--- config.mk ---
export PLATFORM = asap7
export DESIGN_NAME = key_code_fifo
export DESIGN_NICKNAME = d
export VERILOG_FILES = /design/src/rtl/key_code_fifo.sv
export SDC_FILE = /design/constraint.sdc
export NUM_CORES = 1
export LEC_CHECK = 0
export BUFFER_PORTS_ARGS = -buffer_cell BUFx2_ASAP7_75t_R
export CORE_MARGIN = 1.5
export CORE_UTILIZATION = 52
export CORNER = BC
export DETAILED_ROUTE_END_ITERATION = 16
export GPL_TIMING_DRIVEN = 1
export PLACE_DENSITY = 0.72
export SLEW_MARGIN = 20
export SYNTH_ARGS = -nofsm -noshare
export SYNTH_HDL_FRONTEND = slang
export SYNTH_SLANG_ARGS = --single-unit
export TNS_END_PERCENT = 10
--- constraint.sdc ---
# times in ps, capacitances in fF
create_clock -name clk -period 330 [get_ports clk]
set_input_delay 66 -clock clk [delete_from_list [all_inputs] [get_ports clk]]
set_output_delay 66 -clock clk [all_outputs]
set_load 5 [all_outputs]
--- src/rtl/key_code_fifo.sv ---
// key_code_fifo
//   Decodes PS/2 scan codes into 5-bit key codes and queues them in a
//   first-word-fall-through FIFO for a downstream consumer.
//
//   Pipeline: stage 1 registers the decoded code plus a one-cycle valid bit;
//   stage 2 writes that code into the FIFO storage.
//
// Ports
//   clk        system clock, rising edge
//   rst        synchronous active-high reset
//   dato[7:0]  scan code from the PS/2 receiver (break codes already removed)
//   tick       one-cycle strobe qualifying dato/correct
//   correct    frame integrity flag, sampled with tick
//   rd_en      consumer pop request (ignored while empty)
//   clr_flags  clears overflow and err_cnt
//   key[4:0]   key code at FIFO head, 0 when empty
//   empty      FIFO holds no entries
//   full       FIFO holds DEPTH entries
//   count[4:0] number of entries held
//   overflow   sticky: a valid key was dropped because the FIFO was full
//   err_cnt    saturating count of rejected ticks
module key_code_fifo #(
    parameter int DEPTH = 8
) (
    input  logic       clk,
    input  logic       rst,
    input  logic [7:0] dato,
    input  logic       tick,
    input  logic       correct,
    input  logic       rd_en,
    input  logic       clr_flags,
    output logic [4:0] key,
    output logic       empty,
    output logic       full,
    output logic [4:0] count,
    output logic       overflow,
    output logic [3:0] err_cnt
);

    localparam int         AW        = $clog2(DEPTH);
    localparam logic [4:0] DEPTH_CNT = 5'(DEPTH);

    // Returns {hit, code}; hit=0 for scan codes outside the key map.
    function automatic logic [5:0] decode_scan(input logic [7:0] scan);
        case (scan)
            8'h45: return {1'b1, 5'd0};
            8'h16: return {1'b1, 5'd1};
            8'h1E: return {1'b1, 5'd2};
            8'h26: return {1'b1, 5'd3};
            8'h25: return {1'b1, 5'd4};
            8'h2E: return {1'b1, 5'd5};
            8'h36: return {1'b1, 5'd6};
            8'h3D: return {1'b1, 5'd7};
            8'h3E: return {1'b1, 5'd8};
            8'h46: return {1'b1, 5'd9};
            8'h1C: return {1'b1, 5'd10};
            8'h32: return {1'b1, 5'd11};
            8'h21: return {1'b1, 5'd12};
            8'h23: return {1'b1, 5'd13};
            8'h24: return {1'b1, 5'd14};
            8'h2B: return {1'b1, 5'd15};
            8'h5A: return {1'b1, 5'd16};
            8'h66: return {1'b1, 5'd17};
            8'h76: return {1'b1, 5'd18};
            default: return 6'd0;
        endcase
    endfunction

    // Saturating increment; the error counter must stick at 15.
    function automatic logic [3:0] sat_inc4(input logic [3:0] v);
        return (v == 4'hF) ? v : v + 4'd1;
    endfunction

    logic [5:0]    dec;
    logic          accept;
    logic [4:0]    code_p0;
    logic          vld_p0;
    logic [4:0]    mem [DEPTH];
    logic [AW-1:0] wr_ptr;
    logic [AW-1:0] rd_ptr;
    logic          pop;
    logic          push_ok;
    logic          drop;

    assign dec    = decode_scan(dato);
    assign accept = tick && correct && dec[5];

    // ---- stage 1 (_p0): registered decode --------------------------------
    always_ff @(posedge clk) begin
        if (rst) begin
            vld_p0 <= 1'b0;
        end else begin
            vld_p0 <= accept;
        end
    end

    always_ff @(posedge clk) begin
        if (accept) begin
            code_p0 <= dec[4:0];
        end
    end

    always_ff @(posedge clk) begin
        if (rst || clr_flags) begin
            err_cnt <= 4'd0;
        end else if (tick && !accept) begin
            err_cnt <= sat_inc4(err_cnt);
        end
    end

    // ---- stage 2: FIFO write / read ----------------------------------------
    // A pop frees the slot this same edge, so a push while full still lands.
    assign pop     = rd_en && !empty;
    assign push_ok = vld_p0 && (!full || pop);
    assign drop    = vld_p0 && full && !pop;

    always_ff @(posedge clk) begin
        if (!rst && push_ok) begin
            mem[wr_ptr] <= code_p0;
        end
    end

    always_ff @(posedge clk) begin
        if (rst) begin
            wr_ptr <= '0;
            rd_ptr <= '0;
            count  <= 5'd0;
        end else begin
            if (push_ok) begin
                wr_ptr <= wr_ptr + AW'(1);
            end
            if (pop) begin
                rd_ptr <= rd_ptr + AW'(1);
            end
            case ({push_ok, pop})
                2'b10:   count <= count + 5'd1;
                2'b01:   count <= count - 5'd1;
                default: count <= count;
            endcase
        end
    end

    always_ff @(posedge clk) begin
        if (rst || clr_flags) begin
            overflow <= 1'b0;
        end else if (drop) begin
            overflow <= 1'b1;
        end
    end

    assign empty = (count == 5'd0);
    assign full  = (count == DEPTH_CNT);
    assign key   = empty ? 5'd0 : mem[rd_ptr];

endmodule

--- asap7_excerpts/config.mk ---
# Some lines of asap7/config.mk
# A value set with ?= is a default, which the design's own settings replace.
export DONT_USE_CELLS          = *x1p*_ASAP7* *xp*_ASAP7*
export DONT_USE_CELLS          += SDF* ICG*
export IO_PLACER_H             ?= M4
export IO_PLACER_V             ?= M5
export MIN_ROUTING_LAYER       ?= M2
export MIN_CLK_ROUTING_LAYER   ?= M4
export MAX_ROUTING_LAYER       ?= M7
--- asap7_excerpts/tech.lef ---
# Some lines of asap7/lef/asap7_tech_1x_201209.lef
LAYER M1
  TYPE ROUTING ;
  DIRECTION VERTICAL ;
  PITCH 0.036 ;
  WIDTH 0.018 ;
END M1
LAYER M2
  TYPE ROUTING ;
  DIRECTION HORIZONTAL ;
  WIDTH 0.018 ;
  PITCH 0.045 0.036 ;
END M2
LAYER M3
  TYPE ROUTING ;
  DIRECTION VERTICAL ;
  PITCH 0.036 ;
  WIDTH 0.018 ;
END M3
LAYER M4
  TYPE ROUTING ;
  DIRECTION HORIZONTAL ;
  PITCH 0.048 ;
  WIDTH 0.024 ;
END M4
LAYER M5
  TYPE ROUTING ;
  DIRECTION VERTICAL ;
  PITCH 0.048 ;
  WIDTH 0.024 ;
END M5
LAYER M6
  TYPE ROUTING ;
  DIRECTION HORIZONTAL ;
  PITCH 0.064 ;
  WIDTH 0.032 ;
END M6
LAYER M7
  TYPE ROUTING ;
  DIRECTION VERTICAL ;
  PITCH 0.064 ;
  WIDTH 0.032 ;
  TYPE ROUTING ;
  DIRECTION VERTICAL ;
END M7
# Some lines of asap7/lef/asap7sc7p5t_28_R_1x_220121a.lef
SITE asap7sc7p5t
  CLASS CORE ;
  SIZE 0.054 BY 0.270 ;
END asap7sc7p5t
--- asap7_excerpts/setRC.tcl ---
# Some lines of asap7/setRC.tcl
# kohm/um and fF/um, for estimates until the routed wires are extracted.
set_layer_rc -layer M2 -resistance 4.62311E-02 -capacitance 1.84542E-01
set_layer_rc -layer M3 -resistance 3.63251E-02 -capacitance 1.53955E-01
set_layer_rc -layer M4 -resistance 2.03083E-02 -capacitance 1.89434E-01
set_layer_rc -layer M5 -resistance 1.93005E-02 -capacitance 1.71593E-01
set_layer_rc -layer M6 -resistance 1.18619E-02 -capacitance 1.76146E-01
set_layer_rc -layer M7 -resistance 1.25311E-02 -capacitance 1.47030E-01
set_wire_rc -signal -resistance 3.23151E-02 -capacitance 1.73323E-01
set_wire_rc -clock -resistance 5.13971E-02 -capacitance 1.44549E-01
--- asap7_excerpts/cells.lib ---
/* An excerpt, not the whole library; the values are those that the flow read. It holds, for a
   selection of cell families, the type with the most instances after synthesis of the first run.
   Some cells of the worst setup path after layout of the first run are included. Delay tables are
   given for some arcs of that path. The other tables are samples, cut to their first index points.
   All files have the units and conditions of the first. Other cells, attributes and tables are
   omitted. */
/* asap7/lib/NLDM/asap7sc7p5t_INVBUF_RVT_FF_nldm_220122.lib.gz */
library (asap7sc7p5t_INVBUF_RVT_FF_nldm_211120) {
  delay_model : table_lookup;
  capacitive_load_unit (1,ff);
  leakage_power_unit : "1pW";
  time_unit : "1ps";
  voltage_unit : "1V";
  nom_temperature : 0;
  nom_voltage : 0.77;
  operating_conditions (PVT_0P77V_0C) {
    process : 1;
    temperature : 0;
    voltage : 0.77;
  }
  lu_table_template (delay_template_7x7_x1) {
    variable_1 : input_net_transition;
    variable_2 : total_output_net_capacitance;
  }
  cell (INVx1_ASAP7_75t_R) {
    area : 0.04374;
    leakage_power () {
      value : 32.6162;
    }
    pin (Y) {
      direction : output;
      function : "!A";
      max_capacitance : 46.08;
      timing () {
        related_pin : "A";
        timing_sense : negative_unate;
        timing_type : combinational;
        cell_fall (delay_template_7x7_x1) {
          index_1 ("5, 10, 20, 40, 80, 160, 320");
          index_2 ("0.72, 1.44, 2.88, 5.76, 11.52, 23.04, 46.08");
          values ( \
            "4.69356, 6.37879, 9.72935, 16.3992, 29.7051, 56.2699, 109.458", \
            "5.91043, 7.93671, 11.3697, 17.9746, 31.2557, 57.8164, 110.967", \
            "7.4414, 10.1602, 14.3589, 21.2492, 34.4354, 61.0358, 114.182", \
            "9.35102, 13.0167, 18.6943, 27.2499, 40.9069, 67.4718, 120.526", \
            "11.6061, 16.525, 24.021, 35.6269, 53.035, 80.1167, 133.667", \
            "14.0438, 20.6049, 30.6629, 45.8437, 69.4384, 104.651, 159.314", \
            "15.9662, 24.7547, 38.2493, 58.9832, 90.5531, 137.12, 207.424" \
          );
        }
      }
    }
    pin (A) {
      direction : input;
      capacitance : 0.683716;
    }
  }
}
/* asap7/lib/NLDM/asap7sc7p5t_OA_RVT_FF_nldm_211120.lib.gz */
library (asap7sc7p5t_OA_RVT_FF_nldm_211120) {
  cell (OA21x2_ASAP7_75t_R) {
    area : 0.10206;
    leakage_power () {
      value : 118.393;
    }
    pin (Y) {
      direction : output;
      function : "(A1 * B) + (A2 * B)";
      max_capacitance : 92.16;
    }
    pin (A1) {
      direction : input;
      capacitance : 0.618357;
    }
    pin (A2) {
      direction : input;
      capacitance : 0.64849;
    }
    pin (B) {
      direction : input;
      capacitance : 0.636321;
    }
  }
}
/* asap7/lib/NLDM/asap7sc7p5t_SIMPLE_RVT_FF_nldm_211120.lib.gz */
library (asap7sc7p5t_SIMPLE_RVT_FF_nldm_250407) {
  cell (AND3x1_ASAP7_75t_R) {
    area : 0.08748;
    cell_leakage_power : 64.4823;
    leakage_power () {
      value : 64.4823;
    }
    pin (Y) {
      direction : output;
      function : "(A * B * C)";
      max_capacitance : 46.08;
    }
    pin (A) {
      direction : input;
      capacitance : 0.653322;
    }
    pin (B) {
      direction : input;
      capacitance : 0.612447;
    }
    pin (C) {
      direction : input;
      capacitance : 0.645417;
    }
  }
  cell (NAND2x1_ASAP7_75t_R) {
    area : 0.08748;
    cell_leakage_power : 73.0228;
    leakage_power () {
      value : 73.0228;
    }
    pin (Y) {
      direction : output;
      function : "(!A) + (!B)";
      max_capacitance : 46.08;
    }
    pin (A) {
      direction : input;
      capacitance : 1.07898;
    }
    pin (B) {
      direction : input;
      capacitance : 1.08055;
    }
  }
}
/* asap7/lib/NLDM/asap7sc7p5t_SEQ_RVT_FF_nldm_220123.lib */
library (asap7sc7p5t_SEQ_RVT_FF_nldm_220123) {
  lu_table_template (delay_template_7x7) {
    variable_1 : input_net_transition;
    variable_2 : total_output_net_capacitance;
  }
  power_lut_template (passive_power_template_7x1) {
    variable_1 : input_transition_time;
  }
  cell (DFFHQNx1_ASAP7_75t_R) {
    area : 0.2916;
    leakage_power () {
      value : 150.698;
    }
    pin (QN) {
      direction : output;
      function : "IQN";
      max_capacitance : 46.08;
      timing () {
        related_pin : "CLK";
        timing_sense : non_unate;
        timing_type : rising_edge;
        cell_rise (delay_template_7x7) {
          index_1 ("5, 10, 20, 40, 80, 160, 320");
          index_2 ("0.72, 1.44, 2.88, 5.76, 11.52, 23.04, 46.08");
          values ( \
            "33.7549, 37.0862, 42.5329, 51.6495, 67.6078, 98.0141, 158.312", \
            "35.3278, 38.6193, 44.0722, 53.2093, 69.1807, 99.5755, 159.863", \
            "37.8917, 41.225, 46.6707, 55.7888, 71.7458, 102.15, 162.447", \
            "41.5975, 44.9369, 50.3807, 59.4977, 75.4545, 105.863, 166.15", \
            "46.4214, 49.7606, 55.2055, 64.3239, 80.2705, 110.691, 170.977", \
            "52.6827, 56.0193, 61.4665, 70.5944, 86.5556, 116.977, 177.287", \
            "60.1412, 63.481, 68.9239, 78.0464, 94.0076, 124.42, 184.711" \
          );
        }
      }
    }
    pin (CLK) {
      direction : input;
      capacitance : 0.52201;
      internal_power () {
        when : "(!D * !QN)";
        fall_power (passive_power_template_7x1) {
          index_1 ("5, 10");
          values ( \
            "0.729938, 0.724046" \
          );
        }
      }
    }
    pin (D) {
      direction : input;
      capacitance : 0.62135;
    }
    ff (IQN,IQNN) {
      clocked_on : "CLK";
      next_state : "!D";
    }
  }
}
Word-level counts from Yosys, hierarchy flattened
Memory sizes are Yosys's and may differ from the RTL's. A register that Yosys moved wholly into a read port is not among the register bits. Index checks and enable logic that the tools add are counted.

Output and inout bits: 17. Register bits after elaboration: 22. Logic and storage cells: 62. Memories kept: 1. Bits in writable memories: 40.

Bitwise operators: 1. Add/sub/neg operators: 5. Mux-type cells: 7. Reduce and logical (&&, ||, !) cells: 18. Equal/unequal tests: 23.

Memory list: mem (depth 8, width 5, read ports 1, clocked after memory_dff 1, write ports 1, line 78) `logic [4:0] mem [DEPTH];`.

Operator list (number): case mux 6 bit (19 select lines) (1); equality test 8 x 6 -> 1 bit, second input constant (11); equality test 8 x 7 -> 1 bit, second input constant (5); equality test 8 x 5 -> 1 bit, second input constant (3); case mux 5 bit (2 select lines) (1); logical AND 1 bit (8); adder 3 x 1 -> 3 bit, second input constant (2); 2-to-1 mux 3 bit (2); adder 5 x 1 -> 5 bit, second input constant (1); equality test 5 x 4 -> 1 bit, second input constant (1); zero test 1 bit (5); zero test 5 bit (1); 2-to-1 mux 5 bit (1); subtractor 5 x 1 -> 5 bit, second input constant (1); adder 4 x 1 -> 4 bit, second input constant (1); equality test 4 bit, second input constant (1); equality test 2 x 1 -> 1 bit, second input constant (1); equality test 2 bit, second input constant (1); logical OR 1 bit (2); 2-to-1 mux 1 bit (2); AND reduction 2 bit (1); nonzero test 2 bit (1); NOT 1 bit (1).

Logic depth before layout (Yosys ltp)
Gate-level depths: netlist of the first run.

Word-level depth: 8. Mapped depth: 11. Depth with buffers taken out: 10.

Least setup slack after synthesis of the first run
OpenSTA, ideal clock, no wires.

Kind: register to register. Start point: register count[4]. End point: register count[3]. Buffers on the path: 1. Setup time: 15.0 ps. Arrival time: 258.4 ps. Setup slack: 56.6 ps. Required time: 315.0 ps. Period minus slack after synthesis: 273.4 ps. Stages on the path, launching flop included: 12. Cell sequence: DFFHQNx1 > AND4x2 > NAND2x2 > AND3x1 > BUFx3 > FAx1 > INVx1 > FAx1 > OR3x1 > AO32x1 > AO21x1 > AND2x2.

Word-level cells in the longest chain between the ends: 7.

RTL lines: start, declared (line 35) `output logic [4:0] count,`; start signal, assigned (line 136) `2'b10: count <= count + 5'd1;`; start signal, assigned (line 137) `2'b01: count <= count - 5'd1;`; start signal, assigned (line 138) `default: count <= count;`; zero test 5 bit (line 151) `assign empty = (count == 5'd0);`; zero test 1 bit (line 113) `assign pop = rd_en && !empty;`; logical AND 1 bit (line 113); logical OR 1 bit (line 114) `assign push_ok = vld_p0 && (!full || pop);`; logical AND 1 bit (line 114); equality test 2 x 1 -> 1 bit or equality test 2 bit (tied branches) (line 135) `case ({push_ok, pop})`; case mux 5 bit (2 select lines) or nonzero test 2 bit (tied branches).

Several ways; a longest one is shown, not always the timed one. A chain may end at the register's enable or synchronous reset.

The excerpt's cells in the synthesized netlist of the first run
Instances and area: DFFHQNx1 (number 65, total area 18.954 µm²); NAND2x1 (number 58, total area 5.074 µm²); INVx1 (number 48, total area 2.100 µm²); AND3x1 (number 36, total area 3.149 µm²); OA21x2 (number 27, total area 2.756 µm²); types not in the excerpt (32) (number 190, total area 19.639 µm²); all cells (number 424, total area 51.672 µm²).

Slew, load and delay along the final worst setup path of the first run
With extracted wires. A load is pins plus wire; the timer also models wire resistance, so a delay can differ from the table's value at that load.

Kind: register to output. Clock arrival at the launching flip-flop: 45.6 ps.

Arc by arc: DFFHQNx1 (pins CLK to QN, edge in and out rise to rise, wire delay to the input 0.0 ps, input transition 23.3 ps, fanout 11, load 7.26 fF, cell delay 59.3 ps); INVx1 (pins A to Y, edge in and out rise to fall, wire delay to the input 2.9 ps, input transition 54.0 ps, fanout 10, load 6.83 fF, cell delay 32.6 ps); OA211x2 (pins B to Y, edge in and out fall to fall, wire delay to the input 0.9 ps, input transition 45.3 ps, fanout 1, load 0.99 fF, cell delay 37.9 ps); OR3x1 (pins C to Y, edge in and out fall to fall, wire delay to the input 0.1 ps, input transition 10.6 ps, fanout 1, load 1.12 fF, cell delay 22.1 ps); AND3x1 (pins B to Y, edge in and out fall to fall, wire delay to the input 0.1 ps, input transition 11.2 ps, fanout 1, load 0.63 fF, cell delay 12.6 ps); BUFx2 (pins A to Y, edge in and out fall to fall, wire delay to the input 0.0 ps, input transition 6.1 ps, fanout 1, load 5.30 fF, cell delay 18.6 ps).

Arrival time: 233.7 ps. Required time: 264.0 ps. Setup slack: 30.3 ps.

==> results of run 1 <==
flip-flops by register name, summed over array words and instances (netlist names), named ones only:
name and flops:
code_p0 5, count 5, err_cnt 4, mem 40
overflow 1, rd_ptr 3, vld_p0 1, wr_ptr 3
cells by family (layout without fill, tap and decap cells):
logic type | after synthesis | in the layout
buffers and inverters | 75 | 97
XOR/XNOR | 4 | 4
adder cells (fa/ha/maj) | 2 | 2
AND/OR/NAND/NOR | 186 | 186
flip-flops | 65 | 65
AO/OA/AOI/OAI | 92 | 92
Yosys cell counts (all sizes together):
cell type | n | area (µm²)
AND2 | 20 | 1.75
AND3 | 37 | 3.25
AND4 | 18 | 1.85
AND5 | 4 | 0.467
AO21 | 9 | 0.831
AO22 | 1 | 0.131
AO32 | 3 | 0.350
AOI21 | 19 | 2.22
AOI211 | 1 | 0.175
AOI22 | 3 | 0.437
BUF | 24 | 2.07
DFFHQN | 65 | 19.0
FA | 2 | 0.408
INV | 51 | 2.30
NAND2 | 60 | 5.37
NAND3 | 1 | 0.160
NOR2 | 10 | 0.875
OA21 | 27 | 2.76
OA211 | 25 | 2.92
OAI21 | 4 | 0.467
OR2 | 4 | 0.350
OR3 | 26 | 2.27
OR4 | 4 | 0.423
OR5 | 2 | 0.233
XNOR2 | 3 | 0.496
XOR2 | 1 | 0.160
worst max-delay path: stages (launching register included):
cell and delay [ps]:
DFFHQNx1 59, INVx1 33, OA211x2 38, OR3x1 22
AND3x1 13, BUFx2 19
power groups by stage:
stage               Sequential [W]  Combinational, W  Clock [W]
global placement          0.000402          0.000424          0
CTS                       0.000391          0.000426   0.000203
detailed placement        0.000403          0.000426          0
global route              0.000394          0.000443   0.000214
finish                    0.000391          0.000424   0.000201
floorplan                 0.000376          0.000386          0
worst max-delay path by stage:
| stage | startpoint | to | slack, ps | depth (start not counted) |
|---|---|---|---|---|
| 3_5_place_dp | count[4] | count[3] | 36 | 10 |
| 3_3_place_gp | count[4] | count[3] | 45 | 10 |
| 4_1_cts | register | key[1] | 31 | 5 |
| 6_report | register | key[1] | 30 | 5 |
| 2_1_floorplan | count[4] | count[3] | 57 | 11 |
| 5_1_grt | register | key[1] | 18 | 5 |
per-stage QoR:
| step | setup slack [ps] | utilization | cell area [µm²] |
|---|---|---|---|
| 2_1_floorplan | 56.6 | - | 51.7 |
| 3_3_place_gp | 44.5 | 0.559 | 54.0 |
| 3_5_place_dp | 36.3 | 0.559 | 54.0 |
| 4_1_cts | 31.1 | 0.574 | 55.5 |
| 5_1_grt | 17.9 | 0.574 | 55.5 |
| 6_report | 30.3 | 0.574 | 55.5 |
cell usage in the layout, fill, tap and decap left out, types with 3 or more instances in the layout:
cell      count
AND5x1        4
AND4x1       17
INVx1        48
OR4x1         3
NOR2x1       10
OR2x2         4
AO21x2        3
INVx3         3
AO21x1        6
OA211x2      25
AND3x1       36
BUFx2        40
OR3x1        26
OAI21x1       4
DFFHQNx1     65
NAND2x1      58
AOI21x1      19
AOI22x1       3
AND2x2       20
OA21x2       27
AO32x1        3
routing by layer:
metal / part of all wire / global-route usage / wire length [µm] / up-vias
M4: 0.088 / 0.0241 / 77 / 25
M6: 0 / 0 / 0 / 0
M1: - / - / - / 1483
M7: 0 / 0 / 0 / -
M5: 0.026 / 0.0213 / 23 / 0
M3: 0.47 / 0.128 / 413 / 202
M2: 0.42 / 0.150 / 366 / 1850
cell type report:
cell class,count,area share
inverter,51,0.0415
tap,72,0.0378
multi-input combinational,284,0.511
sequential,65,0.342
timing repair buffer,31,0.0410
clock buffer,14,0.0258
clock inverter,1,0.00131
==> run_results.csv, run 1 <==
group,metric,value,unit
setup_path,r2r_start,"count[4]",
cts,clock_latency,45,ps
logic_synthesis,synthCells,424,
detailed_routing,firstDrtPassIters,4,
layout,seqCellArea,19.0,µm²
logic_synthesis,synth_compound_area_frac,0.199,
setup_path,required,264,ps
cts,cts_hold_buf,0,
sta,setup-violations-final,0,
cts,htreeDepth,3,
setup_path,crit_type,"reg2out",
power,power.density,18300,nW/µm²
sta,final-max-slew-violation-count,0,
layout,drive_gt1_frac,0.305,
floorplan,die_x,13.0,µm
place,dp_cells,503,
global_route,grt_util_all_layers,0.0660,
status,status,"completed",
global_route,grt_overflow,0,
logic_synthesis,synth_comb_area_leader,"simple AND/OR/NAND/NOR gates",
setup_path,r2r-end,"count[3]",
sta,fin_crit_sh,0.908,
floorplan,rows,36,
cts,clock_sinks,65,
logic_synthesis,seq_area_frac_synth,0.367,
run,cap_violations,0,
detailed_routing,wl,880,µm
setup_path,worst_setup_path_start_kind,"register",
detailed_routing,avgRoutedWirePerCell,1.70,µm
power,p_seq_frac,0.385,
worst_hold_path,min_from,"rst",
logic_synthesis,synthesis.area,51.7,µm²
cts,cts.repair.resized,0,
detailed_routing,route.detailed.drc,0,
power,pwr-share-comb,0.417,
sta,fin_hold_ws,35.4,ps
setup_path,reg2reg_depth,10,
layout,syn_to_final_growth,7.36,%
logic_synthesis,synth_warnings,1,
place,dp_hpwl,659,µm
logic_synthesis,ys_seq_elements,65,
power,p_int,0.000623,W
sta,relSlewSlack,0.695,
detailed_routing,vias_per_cell,6.87,
floorplan,initial_core_util,0.535,
sta,tightestPinTransition,97.6,ps
power,switchingPower,0.000392,W
worst_hold_path,holdPathEnd,"vld_p0",
power,power.share.clock,0.198,
layout,diodes,0,
sta,fmax,3340,MHz
global_route,grt_first_pass_wirelength,1470,µm
worst_hold_path,holdPathStages,2,
place,gp_congestion,0.528,
power,p_leak,36.4,nW
power,p_total,0.00102,W
setup_path,end_kind,"output port",
setup_path,r2r_slack,37,ps
layout,fill_cells,552,
cts,clk_pin_slew_worst_paths,23,ps
floorplan,dieArea,168,µm²
logic_synthesis,synthAdderAreaFrac,0.00790,
detailed_routing,ant_nets,0,
global_route,grt_max_degree,41,
cts,cts_tree,"done",
logic_synthesis,syn-num-nets,440,
power,p_sw_frac,0.386,
sta,finClkSkew,3.75,ps
sta,final-hold-violation-count,0,
layout,multi_input_area,28.3,µm²
cts,cts_setup_buffers,0,
sta,fin_crit,300,ps
floorplan,coreArea,96.6,µm²
cts,cts_buffers,9,
layout,layout.nets,458,
global_route,grt_pass1_vias,3311,
sta,tns,0,ps
sta,rsz0062_at_grt,"false",
floorplan,io_pins,31,
detailed_routing,num_vias,3560,
worst_hold_path,hold_path.class,"in2reg",
logic_synthesis,synth-xor-area-share,0.0127,
layout,finalNonFillerCells,518,
cts,cts_buffer_depth,2,
logic_synthesis,yosys.area_share.simple,0.329,
detailed_routing,drt_iter0_markers,78,
place,io_buffers,30,
cts,cts_root_buf,"BUFx2",
logic_synthesis,syn_area_per_cell,0.122,µm²
power,ir_drop,5790,µV
logic_synthesis,synth_cell_types,37,
floorplan,die_h,13.0,µm
setup_path,worst-path-max-fanout,11,
setup_path,cp.arrival,234,ps
No activity file was read; power rests on OpenSTA's default activity.
==> inputs of run 2 (changes only) <==
--- a/config.mk
+++ b/config.mk
@@ -6,7 +6,7 @@
 export NUM_CORES = 1
 export LEC_CHECK = 0
 export BUFFER_PORTS_ARGS = -buffer_cell BUFx2_ASAP7_75t_R
-export CORE_MARGIN = 1.5
+export CORE_MARGIN = 1
 export CORE_UTILIZATION = 52
 export CORNER = BC
 export DETAILED_ROUTE_END_ITERATION = 16
==> run 2 against run 1 <==
Effect of this change: register-to-register slack improved by 6 ps; worst hold slack gained 0.35 ps; count of clock-buffer cells in the layout unchanged; core utilization stayed put; design area unchanged; sequential cell count unchanged; non-clock buffer count stayed put; cell count unchanged; clock power is essentially flat; critical path depth rose by 1; via count rose by 1.1%; largest cell class unchanged; highest routed layer unchanged.
==> run_results.csv, run 2 (same netlist as run 1, synthesis figures left out) <==
group,metric,value,unit
detailed_routing,ant_nets,0,
cts,cts_root_buf,"BUFx2",
layout,final_cell_area,55.5,µm²
layout,top_regs,"mem (40), code_p0 (5), count (5)",
detailed_routing,m2_length,354,µm
setup_path,required,264,ps
sta,tns,0,ps
setup_path,r2r_slack,43,ps
floorplan,initial_core_util,0.535,
place,gp_congestion,0.533,
layout,regMostFlops,"mem",
cts,clk_pin_slew_worst_paths,24,ps
sta,fin_crit,298,ps
detailed_routing,dr_wl_m4,66,µm
cts,htreeDepth,3,
floorplan,dieArea,143,µm²
worst_hold_path,hold_path.class,"in2reg",
detailed_routing,num_vias,3599,
power,p_sw_frac,0.386,
setup_path,worst_setup_path_start_kind,"register",
sta,finClkSkew,3.71,ps
global_route,grt_first_pass_wirelength,1430,µm
setup_path,end_kind,"output port",
setup_path,crit_path_cell_trace,"BUFx3 > NAND2x1 > OA211x2 > OR3x1 > AND3x1 > BUFx2",
detailed_routing,avgRoutedWirePerCell,1.64,µm
power,power.density,18300,nW/µm²
floorplan,io_pins,31,
sta,fin_crit_sh,0.904,
sta,relSlewSlack,0.677,
place,placed_cell_area,54.0,µm²
global_route,grt_overflow,0,
place,dp_hpwl,636,µm
floorplan,die_h,12.0,µm
layout,layout.nets,458,
setup_path,worst-path-max-fanout,40,
cts,cts_buffers,9,
cts,cts_buffer_depth,2,
setup_path,critPathTopFamily,"buffers and inverters",
detailed_routing,route.detailed.drc,0,
floorplan,die_x,12.0,µm
global_route,grt_max_degree,41,
setup_path,crit_type,"reg2out",
place,dp_cells,503,
power,p_int,0.000623,W
power,ir_drop,6070,µV
sta,rsz0062_at_grt,"false",
power,p_seq_frac,0.385,
layout,layout_commonest_cell,"DFFHQNx1",
global_route,grt_pass1_vias,3321,
place,dp_worst_setup_slack,39.3,ps
layout,syn_to_final_growth,7.36,%
floorplan,rows,36,
detailed_routing,wl,850,µm
setup_path,path_buf_inv,2,
detailed_routing,firstDrtPassIters,4,
layout,mostFrequentLayoutCells,"DFFHQNx1, NAND2x1, INVx1, BUFx2, AND3x1",
cts,cts_setup_buffers,0,
floorplan,coreArea,96.6,µm²
sta,setup-violations-final,0,
cts,clock_sinks,65,
sta,tightestPinTransition,103,ps
cts,cts_hold_buf,0,
sta,final-hold-violation-count,0,
global_route,grt_util_all_layers,0.0774,
layout,largest_reg_flops,40,
setup_path,cp.arrival,232,ps
place,io_buffers,30,
setup_path,critPathSlowestCell,"DFFHQNx1",
power,switchingPower,0.000391,W
layout,fill_cells,527,
cts,cts_tree,"done",
sta,fin_ws,31.7,ps
layout,drive_gt1_frac,0.305,
power,pwr-share-comb,0.417,
layout,diodes,0,
cts,clock_latency,45,ps
cts,cts.repair.resized,0,
sta,fmax,3350,MHz
setup_path,slowest_delay,38,ps
run,cap_violations,0,
detailed_routing,wl_m3,410,µm
power,p_leak,36.4,nW
detailed_routing,vias_per_cell,6.95,
layout,finalNonFillerCells,518,
status,status,"completed",
detailed_routing,drt_iter0_markers,105,
sta,final-max-slew-violation-count,0,
power,power.share.clock,0.197,
run 2: cell counts in the layout (fill, tap and decap cells not counted):
Identical to the previous run, type by type.
run 2: layer usage:
metal / global-route usage / share of wire
M7: 0 / 0
M6: 0 / 0
M5: 0.0197 / 0.022
M4: 0.0296 / 0.078
M3: 0.149 / 0.48
M2: 0.182 / 0.42
run 2: final cells by class:
cell class / instances / area, µm² / area share
clock inverter: 1 / 0.0729 / 0.00131
sequential: 65 / 19.0 / 0.342
inverter: 51 / 2.30 / 0.0415
multi-input combinational: 284 / 28.3 / 0.511
timing repair buffer: 31 / 2.27 / 0.0410
tap: 72 / 2.10 / 0.0378
clock buffer: 14 / 1.43 / 0.0258
run 2: worst paths after layout:
check	startpoint	end	cells past startpoint
worst max register to register	count[4]	count[3]	10
worst min-delay path	rst	vld_p0	2
worst max-delay path	register	key[1]	6
worst min register to register	mem[7][2]	mem[7][2]	1
run 2: worst register-to-register path, stage delays in order (launching register included):
cell	delay, ps
DFFHQNx1	48
AND4x2	38
NAND2x2	18
AND3x1	32
FAx1	32
INVx1	15
FAx1	31
OR3x1	24
AO32x1	19
AO21x1	12
AND2x2	14
run 2: metrics by stage:
| stage | hold slack, ps | utilization | power (W) |
|---|---|---|---|
| 2_1_floorplan | 35.1 | - | 0.000762 |
| 3_5_place_dp | 36.3 | 0.559 | 0.000828 |
| 3_3_place_gp | 36.0 | 0.559 | 0.000826 |
| 5_1_grt | 32.7 | 0.574 | 0.00105 |
| 4_1_cts | 34.7 | 0.574 | 0.00102 |
| 6_report | 35.8 | 0.574 | 0.00101 |
run 2: power by group through the flow:
stage | Sequential [W] | Combinational, W | Clock (W)
detailed placement | 0.000403 | 0.000425 | 0
CTS | 0.000391 | 0.000426 | 0.000202
global route | 0.000394 | 0.000442 | 0.000212
floorplan | 0.000376 | 0.000386 | 0
global placement | 0.000402 | 0.000423 | 0
finish | 0.000391 | 0.000424 | 0.000200
==> inputs of run 3 (changes only) <==
==> constraint.sdc (replaced) <==
# times in ps, capacitances in fF
create_clock -name clk -period 309 [get_ports clk]
set_input_delay 61.8 -clock clk [delete_from_list [all_inputs] [get_ports clk]]
set_output_delay 61.8 -clock clk [all_outputs]
set_load 5 [all_outputs]
==> run 3 against run 2 <==
Effect of this change: combinational power grew 7.5%; power grew 7.2%; die area unchanged; wire length increased by 3.2%; worst hold slack lost 4.2 ps; critical path depth fell by 1; register-to-register slack worse by 5 ps; clock power grew 7%; first-iteration DRC count decreased by 39%; worst setup slack worse by 14 ps; highest routed layer unchanged; core utilization grew 0.091 points.
==> run_results.csv, run 3 (same netlist as run 1, synthesis figures left out) <==
group,metric,value,unit
detailed_routing,firstDrtPassIters,4,
layout,largest_reg_flops,40,
setup_path,reg2reg_depth,10,
setup_path,cp.arrival,230,ps
setup_path,worst_setup_path_start_kind,"register",
detailed_routing,drt_iter0_markers,64,
place,dp_worst_setup_slack,35.7,ps
global_route,grt_max_degree,41,
setup_path,required,247,ps
setup_path,crit_path_cell_trace,"INVx1 > OA211x2 > OR3x1 > AND3x1 > BUFx2",
floorplan,coreArea,96.6,µm²
sta,final-max-slew-violation-count,0,
sta,fin_crit,291,ps
detailed_routing,route.detailed.drc,0,
global_route,grt_pass1_vias,3386,
cts,cts_tree,"done",
cts,clk_pin_slew_worst_paths,24,ps
sta,rsz0062_at_grt,"false",
layout,layout.nets,459,
cts,htreeDepth,3,
sta,fin_ws,17.5,ps
sta,relSlewSlack,0.712,
run,cap_violations,0,
place,gp_congestion,0.535,
sta,setup-violations-final,0,
detailed_routing,wl_m3,422,µm
global_route,grt_util_all_layers,0.0787,
layout,diodes,0,
place,dp_hpwl,655,µm
cts,cts_buffers,9,
setup_path,critPathSlowestCell,"DFFHQNx1",
setup_path,slowest_delay,60,ps
power,p_total,0.00109,W
sta,finClkSkew,4.20,ps
power,p_leak,36.5,nW
power,ir_drop,7200,µV
detailed_routing,dr_wl_m4,74,µm
detailed_routing,m2_length,361,µm
sta,final-hold-violation-count,0,
cts,cts_hold_buf,0,
sta,tightestPinTransition,92.0,ps
floorplan,dieArea,143,µm²
detailed_routing,avgRoutedWirePerCell,1.69,µm
place,io_buffers,30,
global_route,grt_first_pass_wirelength,1440,µm
layout,top_regs,"mem (40), code_p0 (5), count (5)",
setup_path,end_kind,"output port",
detailed_routing,wl,877,µm
sta,fin_crit_sh,0.943,
floorplan,die_h,12.0,µm
layout,mostFrequentLayoutCells,"DFFHQNx1, NAND2x1, INVx1, BUFx2, AND3x1",
setup_path,worst-path-max-fanout,11,
cts,cts_buffer_depth,2,
cts,cts_setup_buffers,0,
floorplan,die_x,12.0,µm
sta,fin_hold_ws,31.6,ps
layout,layout_commonest_cell,"DFFHQNx1",
detailed_routing,vias_per_cell,6.98,
status,status,"completed",
cts,clock_latency,45,ps
cts,cts.repair.resized,0,
layout,syn_to_final_growth,7.53,%
floorplan,rows,36,
worst_hold_path,hold_path.class,"in2reg",
cts,cts_root_buf,"BUFx2",
floorplan,io_pins,31,
worst_hold_path,holdPathStages,2,
power,power.density,19600,nW/µm²
sta,fmax,3430,MHz
cts,clock_sinks,65,
global_route,grt_overflow,0,
floorplan,initial_core_util,0.535,
layout,regMostFlops,"mem",
detailed_routing,ant_nets,0,
layout,drive_gt1_frac,0.306,
setup_path,crit_type,"reg2out",
detailed_routing,num_vias,3625,
sta,tns,0,ps
==> run 3: cell count changes in the layout (fill, tap and decap cells not counted) <==
cell / before / now
BUFx3: 1 / 2
==> run 3: layer usage <==
| layer | share of wire | up-vias | GRT usage |
|---|---|---|---|
| M1 | - | 1485 | - |
| M6 | 0 | 0 | 0 |
| M3 | 0.48 | 199 | 0.156 |
| M4 | 0.084 | 20 | 0.0267 |
| M2 | 0.41 | 1921 | 0.181 |
| M7 | 0 | - | 0 |
| M5 | 0.022 | 0 | 0.0214 |
==> run 3: report_power, final <==
group	switching, W	internal [W]	leakage (nW)
Sequential	0.0000484	0.000369	9.67
Clock	0.000112	0.000103	1.11
Combinational	0.000258	0.000197	25.7
Total	0.000419	0.000669	36.5
==> run 3: layout make-up <==
type                       instances  area, µm²
clock inverter                     1     0.0729
multi-input combinational        284       28.3
tap                               72       2.10
clock buffer                      14       1.43
sequential                        65       19.0
inverter                          51       2.30
fill                             536       41.0
timing repair buffer              32       2.36
==> run 3: through the flow <==
stage	utilization	instances	instance area (µm²)
3_3_place_gp	0.560	504	54.1
6_report	0.575	519	55.6
5_1_grt	0.575	519	55.6
3_5_place_dp	0.560	504	54.1
2_1_floorplan	-	424	51.7
4_1_cts	0.575	519	55.6
==> run 3: final timing paths <==
kind	from	end	slack, ps
worst max-delay path	register	key[0]	18
worst min-delay path	rst	vld_p0	32
worst max register to register	count[4]	count[3]	38
worst min register to register	mem[1][1]	mem[1][1]	37
==> run 3: worst max-delay path: cells and delay by family (launching register included) <==
kind,cells,cell delay (ps)
compound gates,1,37
buf+inv,2,51
flops,1,60
simple gates,2,35
